[src/rtl/tetris_pkg.sv]
// rtl/tetris_pkg.sv - shared playfield grid constants
package tetris_pkg;

    localparam int GRID_COLS   = 10;
    localparam int GRID_ROWS   = 20;
    localparam int CELL_W      = 8;
    localparam int GRID_ADDR_W = 8;

    localparam logic [CELL_W-1:0] EMPTY_CELL = '0;

endpackage

[src/rtl/line_clear_engine_if.sv]
// rtl/line_clear_engine_if.sv - grid memory write/read port A bundle
interface line_clear_engine_if import tetris_pkg::*; #(
    parameter int ADDR_W = GRID_ADDR_W,
    parameter int DATA_W = CELL_W
);

    logic [ADDR_W-1:0] mem_addr;
    logic [DATA_W-1:0] mem_data;
    logic              mem_we;
    logic [DATA_W-1:0] mem_q;

    modport master (
        output mem_addr,
        output mem_data,
        output mem_we,
        input  mem_q
    );

    modport slave (
        input  mem_addr,
        input  mem_data,
        input  mem_we,
        output mem_q
    );

endinterface

[src/rtl/grid_addr_gen.sv]
// rtl/grid_addr_gen.sv - (row, col) to linear grid address
module grid_addr_gen import tetris_pkg::*; #(
    parameter int COLS   = GRID_COLS,
    parameter int ADDR_W = GRID_ADDR_W
) (
    input  logic [4:0]        row_i,
    input  logic [3:0]        col_i,
    output logic [ADDR_W-1:0] addr_o
);

    // ROWS*COLS fits the address width, so the product never wraps
    assign addr_o = ADDR_W'(row_i) * ADDR_W'(COLS) + ADDR_W'(col_i);

endmodule

[src/rtl/line_clear_engine.sv]
// rtl/line_clear_engine.sv - post-lock full-row detect and collapse sequencer
module line_clear_engine import tetris_pkg::*; #(
    parameter int COLS   = GRID_COLS,
    parameter int ROWS   = GRID_ROWS,
    parameter int DATA_W = CELL_W,
    parameter int ADDR_W = GRID_ADDR_W
) (
    input  logic                 clk,
    input  logic                 reset,
    input  logic                 start,
    output logic                 busy,
    output logic                 done,
    output logic [4:0]           lines_cleared,
    line_clear_engine_if.master  mem
);

    typedef enum logic [2:0] {
        IDLE, SCAN_RD, SCAN_CHK, SHIFT_RD, SHIFT_WR, CLR_TOP, FIN
    } state_e;

    localparam logic [4:0] ROW_LAST  = 5'(ROWS - 1);
    localparam logic [3:0] COL_LAST  = 4'(COLS - 1);
    localparam logic [4:0] LINES_MAX = 5'(ROWS);

    state_e     state_q, state_d;
    logic [4:0] row_q, row_d;
    logic [3:0] col_q, col_d;
    logic [4:0] r_q, r_d;
    logic [4:0] lines_q, lines_d;
    logic [4:0] addr_row;
    logic [3:0] addr_col;

    always_ff @(posedge clk) begin
        if (reset) begin
            state_q <= IDLE;
            row_q   <= '0;
            col_q   <= '0;
            r_q     <= '0;
            lines_q <= '0;
        end else begin
            state_q <= state_d;
            row_q   <= row_d;
            col_q   <= col_d;
            r_q     <= r_d;
            lines_q <= lines_d;
        end
    end

    // col_q doubles as the column index of the shift and top-clear loops
    always_comb begin
        state_d      = state_q;
        row_d        = row_q;
        col_d        = col_q;
        r_d          = r_q;
        lines_d      = lines_q;
        addr_row     = '0;
        addr_col     = '0;
        mem.mem_we   = 1'b0;
        mem.mem_data = DATA_W'(EMPTY_CELL);
        case (state_q)
            IDLE: begin
                if (start) begin
                    state_d = SCAN_RD;
                    row_d   = ROW_LAST;
                    col_d   = '0;
                    lines_d = '0;
                end
            end
            SCAN_RD: begin
                addr_row = row_q;
                addr_col = col_q;
                state_d  = SCAN_CHK;
            end
            SCAN_CHK: begin
                addr_row = row_q;
                addr_col = col_q;
                if (mem.mem_q == DATA_W'(EMPTY_CELL)) begin
                    if (row_q == '0) begin
                        state_d = FIN;
                    end else begin
                        row_d   = row_q - 5'd1;
                        col_d   = '0;
                        state_d = SCAN_RD;
                    end
                end else if (col_q != COL_LAST) begin
                    col_d   = col_q + 4'd1;
                    state_d = SCAN_RD;
                end else begin
                    if (lines_q != LINES_MAX) begin
                        lines_d = lines_q + 5'd1;
                    end
                    r_d     = row_q;
                    col_d   = '0;
                    state_d = (row_q != '0) ? SHIFT_RD : CLR_TOP;
                end
            end
            SHIFT_RD: begin
                addr_row = r_q - 5'd1;
                addr_col = col_q;
                state_d  = SHIFT_WR;
            end
            SHIFT_WR: begin
                addr_row     = r_q;
                addr_col     = col_q;
                mem.mem_we   = 1'b1;
                mem.mem_data = mem.mem_q;
                if (col_q != COL_LAST) begin
                    col_d   = col_q + 4'd1;
                    state_d = SHIFT_RD;
                end else begin
                    col_d   = '0;
                    r_d     = r_q - 5'd1;
                    state_d = (r_q != 5'd1) ? SHIFT_RD : CLR_TOP;
                end
            end
            CLR_TOP: begin
                addr_col   = col_q;
                mem.mem_we = 1'b1;
                if (col_q != COL_LAST) begin
                    col_d = col_q + 4'd1;
                end else begin
                    // the row that dropped into row_q may itself be full
                    col_d   = '0;
                    state_d = SCAN_RD;
                end
            end
            FIN: begin
                state_d = IDLE;
            end
            default: begin
                state_d = IDLE;
            end
        endcase
    end

    grid_addr_gen #(
        .COLS   (COLS),
        .ADDR_W (ADDR_W)
    ) u_addr_gen (
        .row_i  (addr_row),
        .col_i  (addr_col),
        .addr_o (mem.mem_addr)
    );

    assign busy          = (state_q != IDLE) && (state_q != FIN);
    assign done          = (state_q == FIN);
    assign lines_cleared = lines_q;

endmodule

[src/flat_wrapper.sv]
// flat-port wrapper written by rule: the top's interface ports become plain ports
module line_clear_engine_flat import tetris_pkg::*;
#(
    parameter int COLS   = GRID_COLS,
    parameter int ROWS   = GRID_ROWS,
    parameter int DATA_W = CELL_W,
    parameter int ADDR_W = GRID_ADDR_W
)
  (clk, reset, start, busy, done, lines_cleared, mem_mem_addr, mem_mem_data, mem_mem_we, mem_mem_q);
  line_clear_engine_if #(.ADDR_W(ADDR_W), .DATA_W(DATA_W)) mem_i ();
  input  logic clk;
  input  logic reset;
  input  logic start;
  output logic busy;
  output logic done;
  output logic [4:0] lines_cleared;
  output wire logic [$bits(mem_i.mem_addr)-1:0] mem_mem_addr;
  output wire logic [$bits(mem_i.mem_data)-1:0] mem_mem_data;
  output wire logic [$bits(mem_i.mem_we)-1:0] mem_mem_we;
  input wire logic [$bits(mem_i.mem_q)-1:0] mem_mem_q;
  assign mem_mem_addr = mem_i.mem_addr;
  assign mem_mem_data = mem_i.mem_data;
  assign mem_mem_we = mem_i.mem_we;
  assign mem_i.mem_q = mem_mem_q;
  line_clear_engine #(.COLS(COLS), .ROWS(ROWS), .DATA_W(DATA_W), .ADDR_W(ADDR_W)) u_core (.clk(clk), .reset(reset), .start(start), .busy(busy), .done(done), .lines_cleared(lines_cleared), .mem(mem_i));
endmodule
[config.mk]
export PLATFORM = asap7
export DESIGN_NAME = line_clear_engine_flat
export DESIGN_NICKNAME = d
export VERILOG_FILES = /design/src/rtl/tetris_pkg.sv /design/src/rtl/line_clear_engine_if.sv /design/src/rtl/grid_addr_gen.sv /design/src/rtl/line_clear_engine.sv /design/src/flat_wrapper.sv
export SDC_FILE = /design/constraint.sdc
export NUM_CORES = 1
export LEC_CHECK = 0
export BUFFER_PORTS_ARGS = -buffer_cell BUFx2_ASAP7_75t_R
export CAP_MARGIN = 40
export CORE_ASPECT_RATIO = 0.7
export CORE_UTILIZATION = 45
export CORNER = WC
export CTS_CLUSTER_DIAMETER = 20
export DETAILED_ROUTE_END_ITERATION = 8
export PLACE_DENSITY = 0.75
export SYNTH_ARGS = -nofsm -noshare
export SYNTH_HDL_FRONTEND = slang
export SYNTH_SLANG_ARGS = --single-unit
[constraint.sdc]
# times in ps, capacitances in fF
create_clock -name clk -period 957 [get_ports clk]
set_input_delay 143.55 -clock clk [delete_from_list [all_inputs] [get_ports clk]]
set_output_delay 143.55 -clock clk [all_outputs]
set_load 1 [all_outputs]
==> results of run 1 <==
timing repair:
item / 4_1_cts / 5_1_grt
resized for setup: 0 / 2
setup endpoints to repair: 0 / 1
setup buffers: 0 / 0
how the worst max path moves through the flow:
stage	from	end	cells after the start
after floorplan	u_core.r_q[0]	mem_mem_addr[7]	12
after global placement	u_core.state_q[1]	mem_mem_addr[7]	12
after detailed placement	u_core.state_q[2]	mem_mem_addr[7]	12
after CTS	u_core.state_q[2]	mem_mem_addr[7]	12
after global routing	u_core.r_q[0]	mem_mem_addr[7]	12
final	u_core.r_q[0]	mem_mem_addr[7]	12
sequential cells by signal, summed over array words and instances (netlist names):
register,count
u_core.r_q,5
u_core.lines_cleared,5
u_core.row_q,5
u_core.col_q,4
u_core.state_q,3
stage by stage:
stage / hold WS (ps) / util, %
floorplan: 99.4 / -
global placement: 102 / 50.9
detailed placement: 105 / 50.9
CTS: 92.8 / 51.4
global route: 92.0 / 51.4
finish: 91.9 / 51.4
layer usage:
layer / share of wire (%) / GRT usage, %
M2: 44 / 17.0
M5: 4.0 / 1.48
M4: 9.7 / 2.26
M3: 42 / 11.1
M7: 0 / 0
M6: 0 / 0
critical path: stages (launching register included):
cell and delay, ps:
DFFHQNx1 136, AND3x1 64, XNOR2x2 60, AO21x1 34, AOI22x1 45, XNOR2x2 73, NOR2x1 25, FAx1 30
XOR2x2 57, XNOR2x2 56, OR4x1 65, XNOR2x1 34, BUFx2 31
cells by family (layout without fill, tap and decap cells):
logic type / count (synthesis) / in the layout
DFF: 22 / 22
buffers and inverters: 51 / 68
adders and majority gates: 4 / 4
xor gates and xnor gates: 18 / 18
and+or+nand+nor: 101 / 101
AOI/OAI and AO/OA: 70 / 70
final cells by class:
| cell class | count | area share, % |
|---|---|---|
| clock buffers | 3 | 0.675 |
| clock inverters | 1 | 0.225 |
| inverters | 27 | 3.69 |
| multi-input cells | 193 | 62.9 |
| flip-flops and latches | 22 | 19.9 |
| well taps | 48 | 4.32 |
| repair buffers | 37 | 8.33 |
power groups by stage:
| stage | combinational [mW] | sequential, mW | clock, mW |
|---|---|---|---|
| 6_report | 0.0310 | 0.0268 | 0.0101 |
| 5_1_grt | 0.0325 | 0.0270 | 0.0107 |
| 4_1_cts | 0.0311 | 0.0267 | 0.0102 |
| 3_5_place_dp | 0.0310 | 0.0276 | 0 |
| 3_3_place_gp | 0.0309 | 0.0276 | 0 |
| 2_1_floorplan | 0.0298 | 0.0253 | 0 |
synthesized netlist by cell type (2+ instances only):
cell	instances	share of area [%]
BUFx2	18	4.4
NOR2x1	21	6.1
DFFHQNx1	22	21
AND3x1	13	3.8
OR3x1	14	4.1
BUFx3	3	0.88
INVx1	26	3.8
AND2x2	17	5.0
OR4x1	7	2.4
XNOR2x2	14	7.5
AO22x1	2	0.88
AND4x1	3	1.0
OA21x2	12	4.1
AOI21x1	10	3.9
MAJx2	2	0.88
FAx1	2	1.4
NAND2x1	16	4.7
OAI21x1	6	2.3
OA211x2	10	3.9
AND5x1	2	0.78
AO21x1	22	6.4
AO221x1	3	1.5
OR2x2	6	1.8
XOR2x2	3	1.6
BUFx6f	2	0.97
placed cells by master (no fill, tap or decap), drive strengths merged, types with 7 or more instances in the layout:
master,instances
OA211,10
BUF,40
DFFHQN,22
NAND2,16
XNOR2,15
NOR2,21
OR3,14
AOI21,10
AO21,22
AND3,13
INV,28
AND2,18
OA21,12
OR4,7
==> results.yml, run 1 <==
status:
  status: "completed"
yosys:
  async_flop_share_pct: 0
  synth_area_sq_um: 29.9
  synth_comb_area_leader: "simple AND/OR/NAND/NOR gates"
  avgSynthCellArea_sq_um: 0.113
  synth_nets: 279
  yosysSeqAreaShare_pct: 21.4
  synth_ff_type: "DFFHQNx1"
  synth.distinct_cells: 35
  synthSimpleGateAreaFrac_pct: 30.6
  synth_compound_area_share_pct: 25.4
  syn_inst: 266
  yosys.area_share.adder_pct: 2.24
  synth_xor_area_share_pct: 9.69
  synth_seq_cells: 22
  yosys_warnings: 1
worst_hold_path:
  hold_path_class: "in2reg"
  hp-start: "reset"
  min_to: "u_core.row_q[2]"
  worstHoldPathCells: 2
detailed_routing:
  drt_iter0_markers: 73
  wl_m2_microns: 242
  m4_length_microns: 54
  drc: 0
  wl_per_cell_microns: 1.68
  route.m3.wl_microns: 235
  vias: 2251
  dr.pass1.iters: 4
  routed_via_density: 6.80
  antenna_left: 0
  wirelength_microns: 555
die:
  dieArea_sq_um: 104
  core_sq_um: 63.0
  row_count: 24
  start_util_pct: 47.5
  die_w_microns: 11.8
  ios: 35
  die_h_microns: 8.83
finish:
  final_net_count: 297
  multi_input_area_sq_um: 20.4
  syn_to_final_growth_pct: 8.13
  final_cell_area_sq_um: 32.4
  stdcell_count: 331
  drive_above_1_share_pct: 38.9
  regArea_sq_um: 6.44
  n_fill_cell: 332
  antenna_cells: 0
clocking:
  cts_tree: "built"
  cts-root-buf: "BUFx2"
  hold_buffers: 0
  cts_buffers: 3
  cts.sink_count: 22
  clk_latency_ps: 75
  clockBufferDepth: 2
  h-tree-depth: 1
  path_clk_slew_ps: 68
timing:
  layout_min_cycle_time_ps: 927
  setup_viol: 0
  slew_viol_final: 0
  clock_skew_ps: 8.57
  maxSlewHeadroom_pct: 53.8
  rsz0062_at_grt: "no"
  period_share_pct: 96.9
  clock.fmax_mhz: 1080
  fin_setup_tns_ps: 0
  hold_violations: 0
  worst_slew_pin_slew_ps: 148
  setup_ws_ps: 29.7
job:
  drv_cap: 0
worst_setup_path:
  start_kind: "flip-flop"
  worstPathArrival_ps: 784
  rr_startpoint: "u_core.col_q[2]"
  cp.required_ps: 813
  path_class: "reg2out"
  timing.rr.end: "u_core.lines_cleared[3]"
  end_kind: "output pin"
  r2r_cells: 8
  r2r_slack_ps: 393
  critPathMaxFanout: 9
pwr:
  p_sw_mw: 0.0263
  combPwrFrac_pct: 45.6
  p_sw_share_pct: 38.7
  p_seq_share_pct: 39.5
  p_int_mw: 0.0412
  power.share.clock_pct: 14.9
  leakagePower_nw: 449
  peakVddDrop_uv: 932
  power.total_mw: 0.0680
  powerDensity_nw_per_um2: 2100
placement:
  pre_cts_ws_ps: 102
  dp_cells: 327
  numPortBuffers: 34
  dp_hpwl_microns: 440
  gp_congestion: 0.531
  placed_area_sq_um: 32.1
grt:
  first_global_vias: 1994
  grt_overflow_total: 0
  grtUsageTotal_pct: 6.52
  grt_max_degree: 14
  grt_pass1_wl_microns: 890
Note: power is estimated with default switching activity, not from simulation.
==> run 2: changes to the inputs <==
--- a/config.mk
+++ b/config.mk
@@ -15,4 +15,6 @@
 export PLACE_DENSITY = 0.75
 export SYNTH_ARGS = -nofsm -noshare
 export SYNTH_HDL_FRONTEND = slang
+export SYNTH_HIERARCHICAL = 1
+export SYNTH_MINIMUM_KEEP_SIZE = 0
 export SYNTH_SLANG_ARGS = --single-unit
==> results.yml, run 2 <==
grt:
  grt_overflow_total: 0
  use_m2_pct: 18.6
  gr-usage-m4_pct: 1.76
  grt_max_degree: 18
  first_global_vias: 2226
  busiest_layer: "M2"
  grtUsageTotal_pct: 7.14
  grtUsagem3_pct: 12.4
  grt_pass1_wl_microns: 1030
yosys:
  synth_area_sq_um: 32.1
  synth_xor_area_share_pct: 6.58
  synth_compound_area_share_pct: 28.0
  synth_most_common_cell: "INVx1"
  synth_comb_area_leader: "simple AND/OR/NAND/NOR gates"
  synth_seq_cells: 22
  synth_nets: 296
  async_flop_share_pct: 0
  synth_area_leaders: "DFFHQNx1 (20%), NOR2x1 (6.0%), OA211x2 (5.4%)"
  synth_ff_type: "DFFHQNx1"
  synth.distinct_cells: 39
  avgSynthCellArea_sq_um: 0.114
  synthTopCellsByCount: "INVx1 (34), DFFHQNx1 (22), NOR2x1 (22), AO21x1 (19), BUFx2 (19)"
  syn_inst: 282
  yosys.area_share.adder_pct: 2.72
  yosysTopAreaCell: "DFFHQNx1"
  synthSimpleGateAreaFrac_pct: 29.9
  synth_top_area_share_pct: 20.0
  yosysSeqAreaShare_pct: 20.0
  yosys_warnings: 34
worst_hold_path:
  hp-start: "u_core/lines_cleared[3]"
  hold_path_class: "reg2reg"
clocking:
  hold_buffers: 0
  clockBufferDepth: 2
  path_clk_slew_ps: 64
  h-tree-depth: 1
  clk_latency_ps: 74
  cts.sink_count: 22
  cts_buffers: 3
  cts-root-buf: "BUFx2"
  cts_tree: "built"
pwr:
  powerDensity_nw_per_um2: 2530
  peakVddDrop_uv: 984
  leakagePower_nw: 451
timing:
  maxSlewHeadroom_pct: 49.7
  clock.fmax_mhz: 1140
  slew_viol_final: 0
  hold_violations: 0
  period_share_pct: 91.3
  worst_slew_pin_slew_ps: 161
  layout_min_cycle_time_ps: 874
  fin_setup_tns_ps: 0
  rsz0062_at_grt: "no"
  setup_viol: 0
  clock_skew_ps: 7.40
finish:
  multi_input_area_sq_um: 21.6
  n_fill_cell: 372
  final_cell_area_sq_um: 34.4
  final_cell_mix: "BUFx2 (44), INVx1 (34), NOR2x1 (22)"
  antenna_cells: 0
  final_net_count: 315
  drive_above_1_share_pct: 36.3
  syn_to_final_growth_pct: 7.27
  final_common_cell: "BUFx2"
  regArea_sq_um: 6.43
die:
  core_sq_um: 67.8
  dieArea_sq_um: 110
  die_h_microns: 9.07
  ios: 35
  row_count: 25
  die_w_microns: 12.1
  start_util_pct: 47.4
placement:
  placed_area_sq_um: 33.8
  dp_hpwl_microns: 499
  numPortBuffers: 34
  gp_congestion: 0.532
job:
  drv_cap: 0
detailed_routing:
  wl_per_cell_microns: 1.79
  vias: 2514
  dr.pass1.iters: 3
  antenna_left: 0
  wirelength_microns: 625
  drt_iter0_markers: 94
  routed_via_density: 7.18
  drc: 0
worst_setup_path:
  cp.required_ps: 813
  crit_start: "u_core/state_q[0]"
  end_kind: "output pin"
  r2r_slack_ps: 429
  rr_startpoint: "u_core/state_q[0]"
  worstPathArrival_ps: 730
  start_kind: "flip-flop"
  critPathMaxFanout: 13
  path_class: "reg2out"
status:
  status: "completed"
[run 2: changes by cell type after synthesis, sizes merged, moves of 5 or more]
cell and change:
OA21 -6, BUF +5, XNOR2 -7, OR3 -5
AO32 +7, AND4 +8, INV +7, OA211 +5
[run 2: critical path, stage by stage, from the launching register on]
cell      delay (ps)
DFFHQNx1         121
BUFx2             74
AND2x2            52
AO21x1            57
NOR2x1            34
AND2x2            42
FAx1              49
INVx1             25
MAJx2             55
AND2x4            38
MAJx2             42
AO211x2           36
BUFx2             29
[run 2: kinds of logic after synthesis]
family,Yosys count
flops,22
simple gates,103
xor+xnor,13
fa+ha+maj,5
buf+inv,63
compound gates,76
[run 2: what timing repair did]
item	in CTS	in global routing
resized for setup	0	1
pin swaps	1	1
endpoints found under the setup margin	3	2
setup buffers	1	2
[run 2: power by group]
group	leakage [nW]	switching, mW	internal [mW]
logic	388	0.0244	0.0232
registers	57.8	0.00375	0.0245
clock network	4.71	0.00697	0.00402
[run 2: final timing paths]
kind	endpoint	cells past startpoint
setup reg to reg	u_core/r_q[0]	6
hold reg to reg	u_core/lines_cleared[3]	1
setup / recovery	mem_mem_addr[7]	12
hold / removal	u_core/lines_cleared[3]	1
[run 2: per-layer routing]
layer / vias up / wire length (microns)
M5: 0 / 20
M6: 0 / 0
M2: 1336 / 269
M7: - / 0
M4: 22 / 64
M3: 155 / 272
M1: 1001 / -
[run 2: stage by stage]
step,total power [mW],worst slack (ps),util [%],instances,hold slack [ps]
finish,0.0872,83.2,50.8,350,106
global route,0.0906,57.3,50.8,350,110
global placement,0.0762,67.6,49.9,343,104
CTS,0.0874,15.6,50.5,348,105
detailed placement,0.0767,48.2,49.9,343,105
floorplan,0.0714,173,-,282,107
[run 2: layout make-up]
| cell class | count | share of cell area, % |
|---|---|---|
| clock buffer | 4 | 0.974 |
| inverter | 34 | 4.32 |
| multi-input combinational | 197 | 62.6 |
| sequential | 22 | 18.7 |
| tap | 50 | 4.23 |
| timing repair buffer | 43 | 9.19 |
==> run 3: changes to the inputs <==
==> constraint.sdc (replaced) <==
# times in ps, capacitances in fF
create_clock -name clk -period 957 [get_ports clk]
set_input_delay 0 -clock clk [delete_from_list [all_inputs] [get_ports clk]]
set_output_delay 0 -clock clk [all_outputs]
set_load 1 [all_outputs]
==> results.yml, run 3 (synthesis gave the netlist of run 2 again) <==
timing:
  worst_slew_pin_slew_ps: 273
  rsz0062_at_grt: "no"
  period_share_pct: 94.5
  fin_setup_tns_ps: 0
  slew_viol_final: 0
  setup_viol: 0
  maxSlewHeadroom_pct: 14.6
  hold_violations: 0
  layout_min_cycle_time_ps: 904
  setup_ws_ps: 52.7
  clock_skew_ps: 5.82
  clock.fmax_mhz: 1110
worst_setup_path:
  path_class: "reg2out"
  cp.required_ps: 957
  r2r_slack_ps: 455
  max_stage_delay_ps: 215
  cpLargestDelayFamily: "adder cells"
  path_buf_inv: 1
  crit_chain: "AND3x1, AO22x1, NAND2x1, FAx1, AND2x4, MAJx2, AO211x2, BUFx2"
  rr_startpoint: "u_core/state_q[1]"
  worstPathArrival_ps: 904
  end_kind: "output pin"
  timing.rr.end: "u_core/r_q[0]"
  start_kind: "flip-flop"
  critPathMaxFanout: 19
  r2r_cells: 5
  cpMaxStageDelayCell: "FAx1"
placement:
  numPortBuffers: 34
  dp_hpwl_microns: 483
  pre_cts_ws_ps: 140
  gp_congestion: 0.548
  placed_area_sq_um: 33.6
die:
  core_sq_um: 67.8
  ios: 35
  die_h_microns: 9.07
  row_count: 25
  start_util_pct: 47.4
  die_w_microns: 12.1
  dieArea_sq_um: 110
clocking:
  cts_tree: "built"
  cts.sink_count: 22
  cts_buffers: 3
  ctsResizeCount: 0
  h-tree-depth: 1
  cts-root-buf: "BUFx2"
  postCtsSetupBuffers: 0
  clockBufferDepth: 2
  path_clk_slew_ps: 58
  clk_latency_ps: 72
pwr:
  leakagePower_nw: 436
  power.total_mw: 0.0845
  powerDensity_nw_per_um2: 2490
  power.share.clock_pct: 10.7
  p_sw_share_pct: 40.7
  peakVddDrop_uv: 775
  p_int_mw: 0.0497
  p_sw_mw: 0.0344
  p_seq_share_pct: 33.0
  combPwrFrac_pct: 56.3
finish:
  final_cell_mix: "BUFx2 (41), INVx1 (34), NOR2x1 (22), DFFHQNx1 (22), AO21x1 (19)"
  final_common_cell: "BUFx2"
  n_fill_cell: 379
  drive_above_1_share_pct: 34.7
  regArea_sq_um: 6.42
  final_cell_area_sq_um: 33.9
  antenna_cells: 0
  multi_input_area_sq_um: 21.6
  final_net_count: 310
  fin_util_pct: 50.0
  syn_to_final_growth_pct: 5.63
worst_hold_path:
  worstHoldPathCells: 4
  min_to: "u_core/row_q[4]"
  hp-start: "start"
  hold_path_class: "in2reg"
detailed_routing:
  wl_per_cell_microns: 1.78
  drt_iter0_markers: 78
  antenna_left: 0
  wirelength_microns: 614
  routed_via_density: 7.25
  drc: 0
  dr.pass1.iters: 2
  vias: 2495
status:
  status: "completed"
grt:
  grtUsageTotal_pct: 7.04
  grt_overflow_total: 0
  first_global_vias: 2227
  grt_max_degree: 20
  grt_pass1_wl_microns: 1020
job:
  drv_cap: 0
## run 3: cell types whose count changed in the layout (fill, tap and decap cells not counted)
cell and change:
BUFx2 -3, BUFx3 -2, BUFx4f -1, DFFHQNx1 +1
DFFHQNx2 -1
## run 3: routing by layer
| metal | up-vias | GRT usage, % | routed length, microns |
|---|---|---|---|
| M6 | 0 | 0 | 0 |
| M4 | 24 | 1.98 | 57 |
| M5 | 0 | 2.00 | 22 |
| M2 | 1324 | 17.8 | 261 |
| M1 | 990 | - | - |
| M7 | - | 0 | 0 |
| M3 | 157 | 12.4 | 272 |
## run 3: final cells by class
| cell class | count | area share (%) |
|---|---|---|
| Multi-Input combinational cell | 197 | 63.6 |
| Tap cell | 50 | 4.30 |
| Inverter | 34 | 4.39 |
| Timing Repair Buffer | 38 | 8.17 |
| Sequential cell | 22 | 18.9 |
| Clock buffer | 3 | 0.645 |
## run 3: power by group through the flow
stage                     clock network [mW]  registers, mW  logic (mW)
after floorplan                            0         0.0267      0.0447
after global placement                     0         0.0288      0.0471
after detailed placement                   0         0.0288      0.0474
after CTS                            0.00912         0.0278      0.0477
after global routing                 0.00970         0.0281      0.0500
final                                0.00905         0.0279      0.0476
## run 3: worst min-delay path, delay by kind of cell
kind / cells / cell delay [ps]
AOI/OAI and AO/OA: 1 / 18
and+or+nand+nor: 1 / 35
buffers and inverters: 2 / 50
## run 3: worst max-delay path by stage
stage	from	endpoint	slack, ps	cells past startpoint
finish	u_core/state_q[1]	mem_mem_addr[7]	53	8
global route	u_core/state_q[1]	mem_mem_addr[7]	16	8
CTS	u_core/state_q[1]	mem_mem_addr[7]	50	8
detailed placement	u_core/state_q[1]	mem_mem_addr[7]	140	8
global placement	u_core/state_q[1]	mem_mem_addr[7]	160	8
floorplan	u_core/state_q[2]	mem_mem_addr[7]	317	12
## run 3: through the flow
| stage | cells | hold WS [ps] |
|---|---|---|
| 2_1_floorplan | 282 | 25.2 |
| 3_3_place_gp | 340 | 70.3 |
| 3_5_place_dp | 340 | 72.4 |
| 4_1_cts | 344 | 1.37 |
| 5_1_grt | 344 | 1.43 |
| 6_report | 344 | 1.94 |
## run 3: what timing repair did
action | 4_1_cts | 5_1_grt
endpoints found under the hold margin | 4 | 0
setup endpoints to repair | 0 | 0
hold buffers | 1 | 0
